`config.mk`:
```
export PLATFORM = ihp-sg13g2
export DESIGN_NAME = percept_bus_if
export DESIGN_NICKNAME = d
export VERILOG_FILES = /design/src/rtl/percept_bus_pkg.sv /design/src/rtl/percept_bus_tx.sv /design/src/rtl/percept_bus_if.sv
export SDC_FILE = /design/constraint.sdc
export NUM_CORES = 1
export LEC_CHECK = 0
export ABC_AREA = 1
export BUFFER_PORTS_ARGS = -buffer_cell sg13g2_buf_2
export CORE_MARGIN = 20
export CORE_UTILIZATION = 64
export DETAILED_ROUTE_END_ITERATION = 8
export PLACE_DENSITY_LB_ADDON = 0.12
export SYNTH_ARGS = -nofsm -noshare
export SYNTH_HDL_FRONTEND = slang
export SYNTH_SLANG_ARGS = --single-unit
```
`constraint.sdc`:
```
create_clock -name clk -period 1.9 [get_ports clk]
set_clock_uncertainty 0.1 [all_clocks]
set_input_delay 0.095 -clock clk [delete_from_list [all_inputs] [get_ports clk]]
set_output_delay 0.095 -clock clk [all_outputs]
set_load 0.01 [all_outputs]
```
`src/rtl/percept_bus_pkg.sv`:
```
// Shared definitions for the percept serial bus interface: FSM state
// encoding, opcode constants and the broadcast-address helper.
// Optional feature macro: PERCEPT_BUS_PARITY_EN (even parity on both directions).
package percept_bus_pkg;

    typedef enum logic [2:0] {
        ST_IDLE  = 3'd0,
        ST_START = 3'd1,
        ST_ADDR  = 3'd2,
        ST_OP    = 3'd3,
        ST_DATA  = 3'd4,
        ST_STOP  = 3'd5,
        ST_EXEC  = 3'd6,
        ST_REPLY = 3'd7
    } state_t;

    localparam logic [1:0] OP_NOP   = 2'b00;
    localparam logic [1:0] OP_WRITE = 2'b01;
    localparam logic [1:0] OP_MAC   = 2'b10;
    localparam logic [1:0] OP_READ  = 2'b11;

    // True when the low 'width' bits of 'field' are all ones.
    function automatic logic is_broadcast(input logic [63:0] field, input int width);
        logic r;
        r = 1'b1;
        for (int i = 0; i < 64; i++) begin
            if (i < width && !field[i]) r = 1'b0;
        end
        return r;
    endfunction

endpackage

```
`src/rtl/percept_bus_tx.sv`:
```
// Reply transmitter: parallel load, then shifts start 0, data LSB first,
// optional even parity, stop 1, each bit held CLKS_PER_BIT clocks.
// done pulses for one cycle after the stop bit period.
// Optional feature macro: PERCEPT_BUS_PARITY_EN.
module percept_bus_tx #(
    parameter int DATA_W       = 8,
    parameter int CLKS_PER_BIT = 4
) (
    input  logic              clk,
    input  logic              nRst,
    input  logic              load,
    input  logic [DATA_W-1:0] data,
    output logic              serial_out,
    output logic              done
);
`ifdef PERCEPT_BUS_PARITY_EN
    localparam int FRAME_W = DATA_W + 3;
`else
    localparam int FRAME_W = DATA_W + 2;
`endif
    localparam int CNT_W = $clog2(CLKS_PER_BIT);
    localparam int IDX_W = $clog2(FRAME_W + 1);
    localparam logic [CNT_W-1:0] BIT_LAST   = CNT_W'(CLKS_PER_BIT - 1);
    localparam logic [IDX_W-1:0] FRAME_LAST = IDX_W'(FRAME_W - 1);

    logic [FRAME_W-1:0] frame;
    logic [FRAME_W-1:0] shift_reg;
    logic [CNT_W-1:0]   cnt_reg;
    logic [IDX_W-1:0]   idx_reg;
    logic               active_reg;

`ifdef PERCEPT_BUS_PARITY_EN
    assign frame = {1'b1, ^data, data, 1'b0};
`else
    assign frame = {1'b1, data, 1'b0};
`endif

    // Bit-timed shifter; line idles high and returns high at once on reset.
    always_ff @(posedge clk or negedge nRst) begin
        if (!nRst) begin
            active_reg <= 1'b0;
            shift_reg  <= '1;
            cnt_reg    <= '0;
            idx_reg    <= '0;
            serial_out <= 1'b1;
            done       <= 1'b0;
        end else begin
            done <= 1'b0;
            if (load) begin
                active_reg <= 1'b1;
                shift_reg  <= frame;
                serial_out <= frame[0];
                cnt_reg    <= '0;
                idx_reg    <= '0;
            end else if (active_reg) begin
                if (cnt_reg == BIT_LAST) begin
                    cnt_reg <= '0;
                    if (idx_reg == FRAME_LAST) begin
                        active_reg <= 1'b0;
                        done       <= 1'b1;
                        serial_out <= 1'b1;
                    end else begin
                        idx_reg    <= idx_reg + 1'b1;
                        shift_reg  <= {1'b1, shift_reg[FRAME_W-1:1]};
                        serial_out <= shift_reg[1];
                    end
                end else begin
                    cnt_reg <= cnt_reg + 1'b1;
                end
            end
        end
    end

endmodule

```
`src/rtl/percept_bus_if.sv`:
```
// Serial bus front end for a percept core: receives addressed frames
// (start, address MSB-first, opcode MSB-first, payload LSB-first, stop),
// drives the core controls for WRITE / MAC / READ and sends READ replies.
// Optional feature macro: PERCEPT_BUS_PARITY_EN (even parity after payload
// on requests and before stop on replies).
import percept_bus_pkg::*;

module percept_bus_if #(
    parameter int ADDR_W       = 8,
    parameter int DATA_W       = 8,
    parameter int CLKS_PER_BIT = 4
) (
    input  logic              clk,
    input  logic              nRst,
    input  logic              serial_in,
    input  logic [ADDR_W-1:0] address,
    input  logic              data_out,
    output logic              shift_in,
    output logic              shift_out,
    output logic              mul_and_acc,
    output logic              data_in,
    output logic              serial_out,
    output logic              busy,
    output logic              frame_err
);
`ifdef PERCEPT_BUS_PARITY_EN
    localparam int PAR_BITS = 1;
`else
    localparam int PAR_BITS = 0;
`endif
    localparam int CNT_W = $clog2(CLKS_PER_BIT);
    localparam int IDX_W = $clog2(ADDR_W + DATA_W + 2);
    localparam logic [CNT_W-1:0] HALF_LAST = CNT_W'(CLKS_PER_BIT / 2 - 1);
    localparam logic [CNT_W-1:0] BIT_LAST  = CNT_W'(CLKS_PER_BIT - 1);
    localparam logic [IDX_W-1:0] ADDR_LAST = IDX_W'(ADDR_W - 1);
    localparam logic [IDX_W-1:0] OP_LAST   = IDX_W'(1);
    localparam logic [IDX_W-1:0] DATA_LAST = IDX_W'(DATA_W + PAR_BITS - 1);
    localparam logic [IDX_W-1:0] XFER_LAST = IDX_W'(DATA_W - 1);
    localparam logic [IDX_W-1:0] XFER_END  = IDX_W'(DATA_W);

    logic [1:0]        sync_reg;
    state_t            state_reg;
    logic [CNT_W-1:0]  cnt_reg;
    logic [IDX_W-1:0]  idx_reg;
    logic [ADDR_W-1:0] addr_reg;
    logic [1:0]        op_reg;
    logic [DATA_W-1:0] payload_reg;
    logic [DATA_W-1:0] rd_buf_reg;
    logic              tx_load_reg;
    logic              tx_done;
    logic              rx;
    logic              bit_tick;
    logic              bcast;
    logic              addr_match;
    logic              par_ok;

    assign rx         = sync_reg[1];
    assign bit_tick   = (cnt_reg == BIT_LAST);
    assign bcast      = is_broadcast(64'(addr_reg), ADDR_W);
    assign addr_match = (addr_reg == address) || bcast;
    assign busy       = (state_reg != ST_IDLE);

`ifdef PERCEPT_BUS_PARITY_EN
    logic par_bit_reg;
    assign par_ok = ~^{addr_reg, op_reg, payload_reg, par_bit_reg};
`else
    assign par_ok = 1'b1;
`endif

    // Two-flop synchroniser for the request line, idle/reset value high.
    always_ff @(posedge clk or negedge nRst) begin
        if (!nRst) sync_reg <= 2'b11;
        else       sync_reg <= {sync_reg[0], serial_in};
    end

    // Receive / execute FSM with registered core controls.
    always_ff @(posedge clk or negedge nRst) begin
        if (!nRst) begin
            state_reg   <= ST_IDLE;
            cnt_reg     <= '0;
            idx_reg     <= '0;
            addr_reg    <= '0;
            op_reg      <= OP_NOP;
            payload_reg <= '0;
            rd_buf_reg  <= '0;
            tx_load_reg <= 1'b0;
            shift_in    <= 1'b0;
            shift_out   <= 1'b0;
            mul_and_acc <= 1'b0;
            data_in     <= 1'b0;
            frame_err   <= 1'b0;
`ifdef PERCEPT_BUS_PARITY_EN
            par_bit_reg <= 1'b0;
`endif
        end else begin
            frame_err   <= 1'b0;
            tx_load_reg <= 1'b0;
            case (state_reg)
                ST_IDLE: begin
                    cnt_reg <= '0;
                    idx_reg <= '0;
                    if (!rx) state_reg <= ST_START;
                end
                ST_START: begin
                    if (cnt_reg == HALF_LAST) begin
                        cnt_reg   <= '0;
                        idx_reg   <= '0;
                        state_reg <= rx ? ST_IDLE : ST_ADDR;
                    end else begin
                        cnt_reg <= cnt_reg + 1'b1;
                    end
                end
                ST_ADDR: begin
                    if (bit_tick) begin
                        cnt_reg  <= '0;
                        addr_reg <= {addr_reg[ADDR_W-2:0], rx};
                        if (idx_reg == ADDR_LAST) begin
                            idx_reg   <= '0;
                            state_reg <= ST_OP;
                        end else begin
                            idx_reg <= idx_reg + 1'b1;
                        end
                    end else begin
                        cnt_reg <= cnt_reg + 1'b1;
                    end
                end
                ST_OP: begin
                    if (bit_tick) begin
                        cnt_reg <= '0;
                        op_reg  <= {op_reg[0], rx};
                        if (idx_reg == OP_LAST) begin
                            idx_reg   <= '0;
                            state_reg <= ST_DATA;
                        end else begin
                            idx_reg <= idx_reg + 1'b1;
                        end
                    end else begin
                        cnt_reg <= cnt_reg + 1'b1;
                    end
                end
                ST_DATA: begin
                    if (bit_tick) begin
                        cnt_reg <= '0;
`ifdef PERCEPT_BUS_PARITY_EN
                        if (idx_reg == XFER_END) par_bit_reg <= rx;
                        else payload_reg <= {rx, payload_reg[DATA_W-1:1]};
`else
                        payload_reg <= {rx, payload_reg[DATA_W-1:1]};
`endif
                        if (idx_reg == DATA_LAST) begin
                            idx_reg   <= '0;
                            state_reg <= ST_STOP;
                        end else begin
                            idx_reg <= idx_reg + 1'b1;
                        end
                    end else begin
                        cnt_reg <= cnt_reg + 1'b1;
                    end
                end
                ST_STOP: begin
                    if (bit_tick) begin
                        cnt_reg   <= '0;
                        idx_reg   <= '0;
                        state_reg <= ST_IDLE;
                        if (!rx || !par_ok) begin
                            frame_err <= 1'b1;
                        end else if (addr_match) begin
                            // First EXEC cycle is set up here so it follows the stop sample directly.
                            case (op_reg)
                                OP_WRITE: begin
                                    state_reg   <= ST_EXEC;
                                    shift_in    <= 1'b1;
                                    data_in     <= payload_reg[0];
                                    payload_reg <= {1'b0, payload_reg[DATA_W-1:1]};
                                    idx_reg     <= IDX_W'(1);
                                end
                                OP_MAC: begin
                                    state_reg   <= ST_EXEC;
                                    mul_and_acc <= 1'b1;
                                end
                                OP_READ: begin
                                    if (!bcast) begin
                                        state_reg <= ST_EXEC;
                                        shift_out <= 1'b1;
                                    end
                                end
                                default: ;
                            endcase
                        end
                    end else begin
                        cnt_reg <= cnt_reg + 1'b1;
                    end
                end
                ST_EXEC: begin
                    case (op_reg)
                        OP_WRITE: begin
                            if (idx_reg == XFER_END) begin
                                shift_in  <= 1'b0;
                                data_in   <= 1'b0;
                                state_reg <= ST_IDLE;
                            end else begin
                                data_in     <= payload_reg[0];
                                payload_reg <= {1'b0, payload_reg[DATA_W-1:1]};
                                idx_reg     <= idx_reg + 1'b1;
                            end
                        end
                        OP_MAC: begin
                            mul_and_acc <= 1'b0;
                            state_reg   <= ST_IDLE;
                        end
                        OP_READ: begin
                            // Shift captured bits in from the top so the first capture ends at bit 0.
                            rd_buf_reg <= {data_out, rd_buf_reg[DATA_W-1:1]};
                            if (idx_reg == XFER_LAST) begin
                                shift_out   <= 1'b0;
                                tx_load_reg <= 1'b1;
                                idx_reg     <= '0;
                                state_reg   <= ST_REPLY;
                            end else begin
                                idx_reg <= idx_reg + 1'b1;
                            end
                        end
                        default: state_reg <= ST_IDLE;
                    endcase
                end
                ST_REPLY: begin
                    if (tx_done) state_reg <= ST_IDLE;
                end
                default: state_reg <= ST_IDLE;
            endcase
        end
    end

    percept_bus_tx #(
        .DATA_W       (DATA_W),
        .CLKS_PER_BIT (CLKS_PER_BIT)
    ) u_tx (
        .clk        (clk),
        .nRst       (nRst),
        .load       (tx_load_reg),
        .data       (rd_buf_reg),
        .serial_out (serial_out),
        .done       (tx_done)
    );

endmodule
```
Word-level counts from Yosys, hierarchy flattened
Index checks and enable logic that the tools add are counted.
Widths: inputs -> output; s select.
{"block": "totals", "reg_bits": 63, "input_bits": 12, "out_inout_bits": 7, "word_cells": 201}
{"block": "op_classes", "addsub": 4, "n_eq_ne": 46, "mux": 107, "reduce_logical": 24}
{"operator": "$mux 8", "n": 7}
{"operator": "$mux 1", "n": 53}
{"operator": "$mux 3", "n": 15}
{"operator": "$ne 2x2->1 const B", "n": 21}
{"operator": "$mux 10", "n": 4}
{"operator": "$mux 5", "n": 7}
{"operator": "$pmux 5 s6", "n": 1}
{"operator": "$pmux 3 s8", "n": 1}
{"operator": "$pmux 8 s3", "n": 1}
{"operator": "$mux 4", "n": 4}
{"operator": "$reduce_and 8->1", "n": 2}
{"operator": "$reduce_and 7->1", "n": 2}
{"operator": "$eq 3x3->1 const B", "n": 4}
{"operator": "$mux 2", "n": 6}
{"operator": "$ne 3x3->1 const B", "n": 4}
{"operator": "$pmux 3 s2", "n": 2}
{"operator": "$reduce_and 12->1", "n": 1}
{"operator": "$reduce_and 6->1", "n": 2}
{"operator": "$pmux 5 s2", "n": 1}
{"operator": "$reduce_bool 3->1", "n": 3}
{"operator": "$eq 2x2->1 const B", "n": 4}
{"operator": "$eq 8x8->1", "n": 1}
{"operator": "$pmux 1 s2", "n": 4}
{"operator": "$reduce_and 2->1", "n": 4}
{"operator": "other kinds (19)", "n": 27}

Longest topological paths before layout
Gate-level depths: netlist of run 1.
{"block": "depth", "ltp_word": 14, "depth_mapped": 13, "mapped_depth_nobuf": 13}

Cells and area by module
From an unflattened synthesis of run 1, not the netlist that was laid out.
{"block": "hier_totals", "hier_cells": 354, "area_unflattened_um2": 5560.9}
{"module": "percept_bus_if", "instances": 1, "cells_each": 260, "area_each_um2": 4073.1, "seq_area_each_um2": 2155.5}
{"module": "percept_bus_tx", "instances": 1, "cells_each": 94, "area_each_um2": 1487.8, "seq_area_each_um2": 832.8}

Worst setup path before layout of run 1
OpenSTA, ideal clock, no wires.
{"block": "synth_path", "kind": "reg2reg", "start": "reg state_reg[2]", "end": "reg payload_reg[7]", "setup_ns": 0.127, "t_arrival_ns": 0.968, "t_required_ns": 1.673, "slack_ns": 0.706, "path_stages_with_launch": 12, "n_path_buf": 2, "period_less_slack_ns": 1.194, "cell_sequence": "dfrbpq_1 buf_16 nand2_2 inv_4 nand2_2 inv_4 nand2_2 nand4_1 a21oi_2 nand2_2 buf_8 o21ai_1"}
{"block": "synth_via", "elab_chain_len": 3, "word_cells_on_any_way": 13, "cone_classes": "eq/ne (10); mux (1); reduce/logical (2)"}
{"item": "start: declaration", "line": "percept_bus_if.sv:42", "source": "state_t state_reg;"}
{"item": "start signal: assignment", "line": "percept_bus_if.sv:108", "source": "state_reg <= rx ? ST_IDLE : ST_ADDR;"}
{"item": "$eq 3x3->1", "line": "percept_bus_if.sv:98", "source": "case (state_reg)"}
{"item": "$ne 2x2->1 (no source line) (tied with other cells)"}
{"item": "$reduce_and 8->1 (no source line)"}
{"item": "end signal: assignment", "line": "percept_bus_if.sv:148", "source": "payload_reg <= {rx, payload_reg[DATA_W-1:1]};"}
{"item": "end signal: assignment", "line": "percept_bus_if.sv:174", "source": "payload_reg <= {1'b0, payload_reg[DATA_W-1:1]};"}
{"item": "end signal: assignment", "line": "percept_bus_if.sv:203", "source": "payload_reg <= {1'b0, payload_reg[DATA_W-1:1]};"}
{"item": "end: declaration", "line": "percept_bus_if.sv:47", "source": "logic [DATA_W-1:0] payload_reg;"}
Several ways; a longest one is shown, not always the timed one.
A chain may end at the register's enable or synchronous reset.

Worst setup path in the final report of run 1
{"block": "layout_path", "start": "reg state_reg[2]", "end": "reg payload_reg[5]"}
The elaborated chain is that of the path after synthesis.

==> load_flow_metrics.sql, run 1 <==
INSERT INTO impl_metrics (metric_group, metric, value, unit) VALUES
('outcome', 'status', 'finished with violations', ''),
('outcome', 'failing_checks', 'max-fanout violations', ''),
('critical_path', 'required', '1.98', 'ns'),
('clocking', 'clock_tree_from_tritoncts', 'built', ''),
('cells_and_area', 'layoutNonFillerInstCount', '411', ''),
('route', 'viasPerCell', '5.99', ''),
('critical_path', 'worstSetupEndpointType', 'register', ''),
('placed_design', 'post-place-cells', '388', ''),
('timing', 'setup_violations', '0', ''),
('timing', 'timing.setup.tns', '0', 'ns'),
('timing', 'fmax', '664', 'MHz'),
('logic_synthesis', 'synth_comb_area_leader', 'simple AND/OR/NAND/NOR gates', ''),
('logic_synthesis', 'yosys.area_share.simple', '21.0', '%'),
('cells_and_area', 'area_growth_syn_to_layout', '11.5', '%'),
('placed_design', 'place_congestion', '0.476', ''),
('cells_and_area', 'insertedDiodeCount', '0', ''),
('clocking', 'insertion_delay', '0.33', 'ns'),
('hold_path', 'hold_path.class', 'register to register', ''),
('floorplanning', 'start_util', '68.6', '%'),
('floorplanning', 'floorplan.die.width', '133', 'microns'),
('timing', 'slew_headroom', '88.3', '%'),
('clocking', 'ctsResizeCount', '0', ''),
('logic_synthesis', 'syn_avg_cell_area', '15.4', 'sq um'),
('placed_design', 'port_buffers', '18', ''),
('route', 'route.metal4.wl', '373', 'microns'),
('critical_path', 'arrival', '1.59', 'ns'),
('timing', 'timing_worst_slew_pin_value', '0.293', 'ns'),
('logic_synthesis', 'yosys.area_share.xor_xnor', '2.11', '%'),
('timing', 'drv_fanout', '1', ''),
('power_and_ir_drop', 'vdd_ir_drop_max', '6.30', 'mV'),
('timing', 'least_setup_slack_across_all_paths_after_layout', '0.393', 'ns'),
('logic_synthesis', 'synth_compound_area_share', '13.7', '%'),
('logic_synthesis', 'postSynthCellCount', '358', ''),
('logic_synthesis', 'yosys_register_bits', '61', ''),
('cells_and_area', 'layout.cells.most_common', 'sg13g2_dfrbpq_1', ''),
('route', 'detail_route.first_pass.iterations', '4', ''),
('timing', 'post-route-period-util', '79.3', '%'),
('power_and_ir_drop', 'leakage_power', '156', 'nW'),
('cells_and_area', 'fillerInstances', '340', ''),
('clocking', 'clock_sinks', '61', ''),
('floorplanning', 'num_io_pins', '19', ''),
('route', 'routedWlPerCell', '19.8', 'microns'),
('floorplanning', 'core', '8010', 'sq um'),
('timing', 'report.final.hold_viol_count', '0', ''),
('global_route', 'number_of_antenna_violations_at_the_first_check_in_global_routing', '0', ''),
('logic_synthesis', 'synth_mux_area_share', '0.330', '%'),
('clocking', 'cts_setup_buffers', '0', ''),
('timing', 'period_needed', '1.51', 'ns'),
('clocking', 'htree_depth', '4', ''),
('logic_synthesis', 'synthesis.area', '5500', 'sq um'),
('logic_synthesis', 'yosysTopAreaCell', 'sg13g2_dfrbpq_1', ''),
('critical_path', 'critPathLaunchType', 'register', ''),
('run', 'maxCapViolations', '0', ''),
('power_and_ir_drop', 'powerDensity', '711', 'nW/um^2'),
('critical_path', 'critical_path_peak_fanout', '8', ''),
('route', 'drt_iter0_markers', '81', ''),
('placed_design', 'dp_worst_slack', '0.447', 'ns'),
('route', 'drtAntennaViolNets', '0', ''),
('logic_synthesis', 'synth_warnings', '1', ''),
('power_and_ir_drop', 'power', '4.36', 'mW'),
('floorplanning', 'num_rows', '23', ''),
('logic_synthesis', 'yosys_most_used_dff', 'sg13g2_dfrbpq_1', ''),
('cells_and_area', 'drive_gt1_share', '12.4', '%'),
('cells_and_area', 'multi_input_area', '2040', 'sq um'),
('floorplanning', 'design.die.area', '17600', 'sq um'),
('global_route', 'grt_pass1_wl', '14000', 'microns'),
('clocking', 'cts.root.buffer_cell', 'sg13g2_buf_4', ''),
('route', 'wl_metal2', '4340', 'microns'),
('global_route', 'grt_remaining_overflow', '0', ''),
('cells_and_area', 'register_area', '2990', 'sq um'),
('critical_path', 'timing.setup.critical_path_class', 'register to register', '');
critical path, stage by stage, from the launching register on:
cell and delay, ns:
sg13g2_dfrbpq_1 0.25, sg13g2_buf_1 0.16, sg13g2_nand2_2 0.13, sg13g2_inv_4 0.06, sg13g2_nand2_2 0.10, sg13g2_inv_4 0.06
sg13g2_nand2_2 0.06, sg13g2_nand4_1 0.05, sg13g2_a21oi_2 0.04, sg13g2_nand2_2 0.07, sg13g2_buf_1 0.16, sg13g2_nand2_1 0.08
sg13g2_o21ai_1 0.06
cell families (layout without fill, tap and decap cells):
kind of cell / count (synthesis) / after routing
buffers and inverters: 65 / 118
AOI/OAI and AO/OA: 80 / 80
DFF: 61 / 61
xor gates and xnor gates: 8 / 8
muxes: 1 / 1
and+or+nand+nor: 143 / 143
worst paths after layout:
| path | slack, ns | endpoint | depth (start not counted) | start |
|---|---|---|---|---|
| setup reg to reg | 0.39 | payload_reg[5] | 12 | state_reg[2] |
| setup / recovery | 0.39 | payload_reg[5] | 12 | state_reg[2] |
| min in group asynchronous | 0.25 | state_reg[0] | 2 | nRst |
| hold reg to reg | 0.09 | sync_reg[1] | 0 | sync_reg[0] |
| hold / removal | 0.09 | sync_reg[1] | 0 | sync_reg[0] |
| max in group asynchronous | 0.90 | payload_reg[5] | 5 | nRst |
per-stage QoR:
| stage | area (sq um) | utilization, % | hold slack, ns |
|---|---|---|---|
| final | 6130 | 76.5 | 0.0923 |
| after floorplan | 5500 | - | 0.0458 |
| after global routing | 6130 | 76.5 | 0.0964 |
| after global placement | 5670 | 70.8 | 0.0851 |
| after detailed placement | 5670 | 70.8 | 0.0842 |
| after CTS | 6130 | 76.5 | 0.0927 |
timing repair:
item / 4_1_cts / 5_1_grt
endpoints found under the hold margin: 9 / 0
hold buffers: 3 / 0
setup endpoints to repair: 0 / 0
report_power, final:
part	total (mW)	switching [mW]	internal [mW]
Combinational	1.01	0.640	0.365
Clock	0.988	0.350	0.638
Sequential	2.37	0.153	2.21
Total	4.36	1.14	3.22
metal layers:
metal	GRT usage, %	share of wire [%]
Metal5	0	0.061
Metal4	0.375	4.6
Metal3	10.6	42
Metal2	18.4	53
layout make-up:
type	count	area share, %
sequential	61	48.8
inverter	58	5.48
clock inverter	3	0.266
multi-input combinational	232	33.3
clock buffer	17	6.39
timing repair buffer	40	5.77
cells in the mapped netlist, types with 2 or more instances:
cell type,count
sg13g2_inv_2,2
sg13g2_dfrbpq_1,61
sg13g2_a21oi_1,28
sg13g2_nand3_1,8
sg13g2_inv_4,3
sg13g2_inv_1,53
sg13g2_nand4_1,4
sg13g2_nand2_1,57
sg13g2_nor2b_1,3
sg13g2_nand2b_1,2
sg13g2_xnor2_1,8
sg13g2_and2_1,2
sg13g2_buf_8,2
sg13g2_buf_1,2
sg13g2_nand2_2,5
sg13g2_nor3_1,9
sg13g2_a22oi_1,7
sg13g2_o21ai_1,42
sg13g2_nor2_1,47
Note: power is estimated with default switching activity, not from simulation.
==> run 2: changes to the inputs <==
--- a/config.mk
+++ b/config.mk
@@ -8,7 +8,7 @@
 export ABC_AREA = 1
 export BUFFER_PORTS_ARGS = -buffer_cell sg13g2_buf_2
 export CORE_MARGIN = 20
-export CORE_UTILIZATION = 64
+export CORE_UTILIZATION = 54
 export DETAILED_ROUTE_END_ITERATION = 8
 export PLACE_DENSITY_LB_ADDON = 0.12
 export SYNTH_ARGS = -nofsm -noshare
==> constraint.sdc (replaced) <==
create_clock -name clk -period 1.3 [get_ports clk]
set_clock_uncertainty 0.1 [all_clocks]
set_input_delay 0.065 -clock clk [delete_from_list [all_inputs] [get_ports clk]]
set_output_delay 0.065 -clock clk [all_outputs]
set_load 0.01 [all_outputs]
==> run 2 against run 1 <==
Compared with the run above:
- via count up 2.3%
- total power up 51%
- critical path type unchanged
- count of clock-buffer cells in the layout unchanged
- first-iteration DRC count up 54%
- core utilization down 9.0 points
- critical endpoint is now state_reg[0]
- the flow still finishes with violations (max-fanout violations)
- worst hold slack better by 0.0069 ns
- design area up 4.3%
==> load_flow_metrics.sql, run 2 (same netlist as run 1, synthesis figures left out) <==
INSERT INTO impl_metrics (metric_group, metric, value, unit) VALUES
('critical_path', 'timing.setup.critical_path_class', 'register to register', ''),
('global_route', 'grt_max_degree', '17', ''),
('global_route', 'grt_pass1_wl', '14000', 'microns'),
('global_route', 'vias_in_the_first_global_route', '2537', ''),
('placed_design', 'post-place-cells', '412', ''),
('timing', 'post-route-period-util', '94.6', '%'),
('floorplanning', 'fp.dieH', '141', 'microns'),
('cells_and_area', 'area_growth_syn_to_layout', '16.3', '%'),
('floorplanning', 'num_io_pins', '19', ''),
('timing', 'report.final.hold_viol_count', '0', ''),
('floorplanning', 'start_util', '58.0', '%'),
('cells_and_area', 'finalInstanceArea', '6390', 'sq um'),
('route', 'drc', '0', ''),
('floorplanning', 'core', '9480', 'sq um'),
('critical_path', 'critical_path_s_largest_stage_delay', '0.21', 'ns'),
('cells_and_area', 'insertedDiodeCount', '0', ''),
('power_and_ir_drop', 'leakage_power', '226', 'nW'),
('timing', 'least_setup_slack_across_all_paths_after_layout', '0.0705', 'ns'),
('floorplanning', 'taps', '0', ''),
('placed_design', 'detailed_place.area', '5860', 'sq um'),
('cells_and_area', 'layout.cells.most_common', 'sg13g2_inv_1', ''),
('clocking', 'clkTransAtPathRegs', '0.03', 'ns'),
('route', 'postRouteWirelength', '8580', 'microns'),
('critical_path', 'crit_path_top_delay_cell', 'sg13g2_dfrbpq_2', ''),
('critical_path', 'critical_path_depth_in_cells', '8', ''),
('power_and_ir_drop', 'vdd_ir_drop_max', '10.5', 'mV'),
('critical_path', 'cp_num_buf_inv', '2', ''),
('placed_design', 'port_buffers', '18', ''),
('route', 'detailroute.via_count', '2517', ''),
('timing', 'slew_headroom', '91.9', '%'),
('global_route', 'number_of_antenna_violations_at_the_first_check_in_global_routing', '0', ''),
('timing', 'drv_fanout', '1', ''),
('critical_path', 'timing.rr.start', 'state_reg[1]', ''),
('route', 'drtAntennaViolNets', '0', ''),
('placed_design', 'dp_worst_slack', '0.0448', 'ns'),
('power_and_ir_drop', 'powerDensity', '1030', 'nW/um^2'),
('global_route', 'grt_use_total', '6.26', '%'),
('timing', 'report.final.slew_viol_count', '0', ''),
('cells_and_area', 'most-common-layout-cells', 'sg13g2_inv_1, sg13g2_nand2_1, sg13g2_dfrbpq_1', ''),
('placed_design', 'detail_placement_hpwl', '6430', 'microns'),
('clocking', 'clock_sinks', '61', ''),
('cells_and_area', 'layoutNonFillerInstCount', '439', ''),
('timing', 'period_needed', '1.23', 'ns'),
('floorplanning', 'floorplan.die.width', '141', 'microns'),
('critical_path', 'regToRegEndpoint', 'state_reg[0]', ''),
('route', 'wl_metal2', '4670', 'microns'),
('timing', 'timing_worst_slew_pin_value', '0.204', 'ns'),
('cells_and_area', 'fillerInstances', '479', ''),
('hold_path', 'min_path_cells', '0', ''),
('floorplanning', 'design.die.area', '19900', 'sq um'),
('route', 'viasPerCell', '5.73', ''),
('route', 'detail_route.first_pass.iterations', '4', ''),
('clocking', 'htree_depth', '4', ''),
('critical_path', 'worstSetupEndpointType', 'register', ''),
('power_and_ir_drop', 'power', '6.58', 'mW'),
('outcome', 'failing_checks', 'max-fanout violations', ''),
('hold_path', 'hold-path-endpoint', 'sync_reg[1]', ''),
('critical_path', 'critical_path_peak_fanout', '5', ''),
('timing', 'setup_violations', '0', ''),
('critical_path', 'worst_r2r_path_depth', '8', ''),
('timing', 'fmax', '813', 'MHz'),
('route', 'metal3_wirelength', '3730', 'microns'),
('clocking', 'maximum_buffer_depth_of_the_clock_tree', '2', ''),
('critical_path', 'critPathLaunch', 'state_reg[1]', ''),
('route', 'drt_iter0_markers', '125', ''),
('critical_path', 'timing.critical_path.max_delay_family', 'simple AND/OR/NAND/NOR gates', ''),
('clocking', 'clock_tree_from_tritoncts', 'built', ''),
('floorplanning', 'num_rows', '25', ''),
('cells_and_area', 'nNetsFinal', '450', ''),
('clocking', 'cts.root.buffer_cell', 'sg13g2_buf_4', ''),
('critical_path', 'critPathLaunchType', 'register', ''),
('run', 'maxCapViolations', '0', ''),
('hold_path', 'hold_path.class', 'register to register', ''),
('critical_path', 'required', '1.40', 'ns'),
('hold_path', 'min-delay-start', 'sync_reg[0]', ''),
('outcome', 'status', 'finished with violations', ''),
('cells_and_area', 'drive_gt1_share', '16.6', '%'),
('route', 'route.metal4.wl', '174', 'microns'),
('clocking', 'insertion_delay', '0.33', 'ns'),
('critical_path', 'critical_path.cell_chain', 'inv_1 -> nand2_1 -> nand3_1 -> nor2b_1 -> nor2b_1 -> nand3_1 -> buf_2 -> o21ai_1', ''),
('route', 'routedWlPerCell', '19.5', 'microns'),
('critical_path', 'arrival', '1.33', 'ns'),
('global_route', 'grt_remaining_overflow', '0', ''),
('cells_and_area', 'final_core_util', '67.4', '%'),
('clocking', 'cts_inserted_buffers', '17', ''),
('critical_path', 'worst_reg_to_reg_setup_slack', '0.07', 'ns'),
('placed_design', 'place_congestion', '0.475', '');
run 2: cell types whose count changed in the layout (fill, tap and decap cells not counted), sizes merged:
cell and change:
buf +28
run 2: cell type report:
type	instances	area, sq um	area share, %
sequential	61	3000	46.9
timing repair buffer	68	577	9.02
clock inverter	3	16.3	0.255
inverter	58	336	5.25
multi-input combinational	232	2070	32.4
clock buffer	17	392	6.13
run 2: worst max-delay path by stage:
| stage | to | slack (ns) |
|---|---|---|
| global placement | payload_reg[5] | 0.06 |
| floorplan | payload_reg[7] | 0.11 |
| finish | state_reg[0] | 0.07 |
| global route | state_reg[1] | -0.01 |
| detailed placement | payload_reg[4] | 0.04 |
| CTS | data_in | 0.02 |
run 2: repair_timing:
action | in CTS | in global routing
endpoints found under the setup margin | 0 | 24
hold buffers | 3 | 0
hold endpoints to repair | 3 | 0
gates resized for setup | 0 | 15
setup buffers | 0 | 4
run 2: per-layer routing:
metal / GRT usage (%) / part of all wire, % / up-vias
Metal1: - / - / 1358
Metal2: 16.0 / 54 / 1119
Metal3: 9.76 / 44 / 40
Metal4: 0 / 2.0 / 0
Metal5: 0 / 0 / -
run 2: power by group:
group	internal [mW]	total (mW)	switching, mW
logic	0.650	1.65	0.996
registers	3.26	3.48	0.225
clock network	0.931	1.45	0.518
total	4.84	6.58	1.74
run 2: through the flow:
stage	setup TNS, ns	hold slack (ns)
finish	0	0.0992
global route	-0.0347	0.0933
CTS	0	0.0975
detailed placement	0	0.0753
global placement	0	0.0736
floorplan	0	0.0158
==> run 3: changes to the inputs <==
==> constraint.sdc (replaced) <==
create_clock -name clk -period 1.3 [get_ports clk]
set_clock_uncertainty 0.1 [all_clocks]
set_input_delay 0.065 -clock clk [delete_from_list [all_inputs] [get_ports clk]]
set_output_delay 0.065 -clock clk [all_outputs]
set_load 0.05 [all_outputs]
==> run 3 against run 2 <==
Compared with the run above:
- the run still ends with max-fanout violations unresolved
- clock power hardly changed
- design area hardly changed
- count of clock-buffer cells in the layout stayed put
- sequential power hardly changed
- total power is 1.7% higher
- wire length is 0.31% higher
- worst hold slack hardly changed
- global-route usage stayed put
- first-iteration DRC count stayed put
- combinational power is 7% higher
- critical path depth stayed put
- fmax is 0.52% lower
- largest cell class unchanged
==> load_flow_metrics.sql, run 3 (same netlist as run 1, synthesis figures left out) <==
INSERT INTO impl_metrics (metric_group, metric, value, unit) VALUES
('hold_path', 'hold_path.class', 'register to register', ''),
('critical_path', 'critPathLaunchType', 'register', ''),
('cells_and_area', 'layout.cells.most_common', 'sg13g2_inv_1', ''),
('timing', 'slew_headroom', '91.9', '%'),
('outcome', 'failing_checks', 'max-fanout violations', ''),
('timing', 'fmax', '809', 'MHz'),
('power_and_ir_drop', 'vdd_ir_drop_max', '10.5', 'mV'),
('floorplanning', 'num_rows', '25', ''),
('global_route', 'grt_remaining_overflow', '0', ''),
('global_route', 'grt_use_total', '6.26', '%'),
('run', 'maxCapViolations', '0', ''),
('global_route', 'grt_pass1_wl', '14000', 'microns'),
('critical_path', 'worst_reg_to_reg_setup_slack', '0.06', 'ns'),
('route', 'drc', '0', ''),
('global_route', 'grt_max_degree', '17', ''),
('clocking', 'clock_sinks', '61', ''),
('global_route', 'number_of_antenna_violations_at_the_first_check_in_global_routing', '0', ''),
('cells_and_area', 'insertedDiodeCount', '0', ''),
('floorplanning', 'taps', '0', ''),
('clocking', 'maximum_buffer_depth_of_the_clock_tree', '2', ''),
('route', 'detail_route.first_pass.iterations', '4', ''),
('floorplanning', 'fp.dieH', '141', 'microns'),
('clocking', 'clkTransAtPathRegs', '0.03', 'ns'),
('critical_path', 'critical_path_peak_fanout', '5', ''),
('timing', 'setup_violations', '0', ''),
('power_and_ir_drop', 'leakage_power', '225', 'nW'),
('floorplanning', 'core', '9480', 'sq um'),
('clocking', 'clock_tree_from_tritoncts', 'built', ''),
('floorplanning', 'num_io_pins', '19', ''),
('outcome', 'status', 'finished with violations', ''),
('cells_and_area', 'register_area', '3000', 'sq um'),
('timing', 'drv_fanout', '1', ''),
('floorplanning', 'start_util', '58.0', '%'),
('clocking', 'htree_depth', '4', ''),
('route', 'routedWlPerCell', '19.6', 'microns'),
('clocking', 'cts.root.buffer_cell', 'sg13g2_buf_4', ''),
('placed_design', 'detail_placement_hpwl', '6430', 'microns'),
('cells_and_area', 'area_growth_syn_to_layout', '16.4', '%'),
('critical_path', 'required', '1.40', 'ns'),
('route', 'postRouteWirelength', '8610', 'microns'),
('placed_design', 'detailed_place.area', '5860', 'sq um'),
('floorplanning', 'design.die.area', '19900', 'sq um'),
('cells_and_area', 'fillerInstances', '481', ''),
('route', 'route.metal4.wl', '199', 'microns'),
('timing', 'report.final.hold_viol_count', '0', ''),
('critical_path', 'arrival', '1.34', 'ns'),
('cells_and_area', 'finalInstanceArea', '6400', 'sq um'),
('route', 'drtAntennaViolNets', '0', ''),
('route', 'drt_iter0_markers', '125', ''),
('clocking', 'cts_inserted_buffers', '17', ''),
('route', 'top_signal_layer_used', 'Metal4', ''),
('critical_path', 'timing.setup.critical_path_class', 'register to register', ''),
('timing', 'period_needed', '1.24', 'ns'),
('timing', 'timing.setup.tns', '0', 'ns'),
('timing', 'timing_worst_slew_pin_value', '0.203', 'ns'),
('critical_path', 'worstSetupEndpointType', 'register', ''),
('timing', 'post-route-period-util', '95.1', '%'),
('cells_and_area', 'final_core_util', '67.5', '%'),
('floorplanning', 'floorplan.die.width', '141', 'microns'),
('placed_design', 'place_congestion', '0.475', ''),
('timing', 'finalHoldWorstSlack', '0.0992', 'ns'),
('cells_and_area', 'drive_gt1_share', '16.9', '%'),
('cells_and_area', 'nNetsFinal', '450', ''),
('global_route', 'vias_in_the_first_global_route', '2537', ''),
('route', 'metal3_wirelength', '3710', 'microns'),
('placed_design', 'port_buffers', '18', ''),
('timing', 'least_setup_slack_across_all_paths_after_layout', '0.0641', 'ns'),
('cells_and_area', 'most-common-layout-cells', 'sg13g2_inv_1, sg13g2_nand2_1, sg13g2_dfrbpq_1', ''),
('power_and_ir_drop', 'powerDensity', '1050', 'nW/um^2'),
('placed_design', 'dp_worst_slack', '0.0448', 'ns'),
('cells_and_area', 'multi_input_area', '2080', 'sq um'),
('clocking', 'insertion_delay', '0.33', 'ns'),
('route', 'detailroute.via_count', '2503', ''),
('route', 'wl_metal2', '4700', 'microns'),
('route', 'viasPerCell', '5.70', ''),
('timing', 'report.final.slew_viol_count', '0', '');
-- run 3: cell types whose count changed in the layout (fill, tap and decap cells not counted) --
cell and change:
sg13g2_nor2_1 -1, sg13g2_nor2_2 +1
-- run 3: per-stage QoR --
stage	std cells	power, mW
2_1_floorplan	358	4.73
3_3_place_gp	412	5.11
3_5_place_dp	412	5.15
4_1_cts	435	6.62
5_1_grt	439	7.03
6_report	439	6.69
-- run 3: worst paths after layout --
kind	start	end	depth (start not counted)
min in group asynchronous	nRst	u_tx.active_reg	2
max in group asynchronous	nRst	u_tx.shift_reg[4]	4
worst max-delay path	state_reg[1]	state_reg[0]	8
worst min-delay path	sync_reg[0]	sync_reg[1]	0
worst min register to register	sync_reg[0]	sync_reg[1]	0
worst max register to register	state_reg[1]	state_reg[0]	8
-- run 3: cell type report --
class / instances / area share, %
multi-input cells: 232 / 32.4
clock buffers: 17 / 6.13
clock inverters: 3 / 0.255
repair buffers: 68 / 9.02
flip-flops and latches: 61 / 46.9
inverters: 58 / 5.25
-- run 3: per-layer routing --
metal	global-route usage, %	up-vias
Metal3	9.76	39
Metal5	0	-
Metal1	-	1357
Metal2	16.0	1107
Metal4	0	0
-- run 3: worst max-delay path, stage by stage (launching register included) --
cell and delay (ns):
sg13g2_dfrbpq_2 0.21, sg13g2_inv_1 0.08, sg13g2_nand2_1 0.09, sg13g2_nand3_1 0.05
sg13g2_nor2b_1 0.12, sg13g2_nor2b_1 0.11, sg13g2_nand3_1 0.15, sg13g2_buf_2 0.13
sg13g2_o21ai_1 0.08
-- run 3: timing repair --
item	4_1_cts	5_1_grt
hold buffers	3	0
hold endpoints to repair	3	0
gates resized for setup	0	16
setup buffers	0	4
endpoints found under the setup margin	0	25
-- run 3: power breakdown --
part | total (mW) | switching (mW) | internal, mW
sequential | 3.48 | 0.227 | 3.26
combinational | 1.76 | 1.10 | 0.655
clock | 1.45 | 0.518 | 0.931
total | 6.69 | 1.85 | 4.84
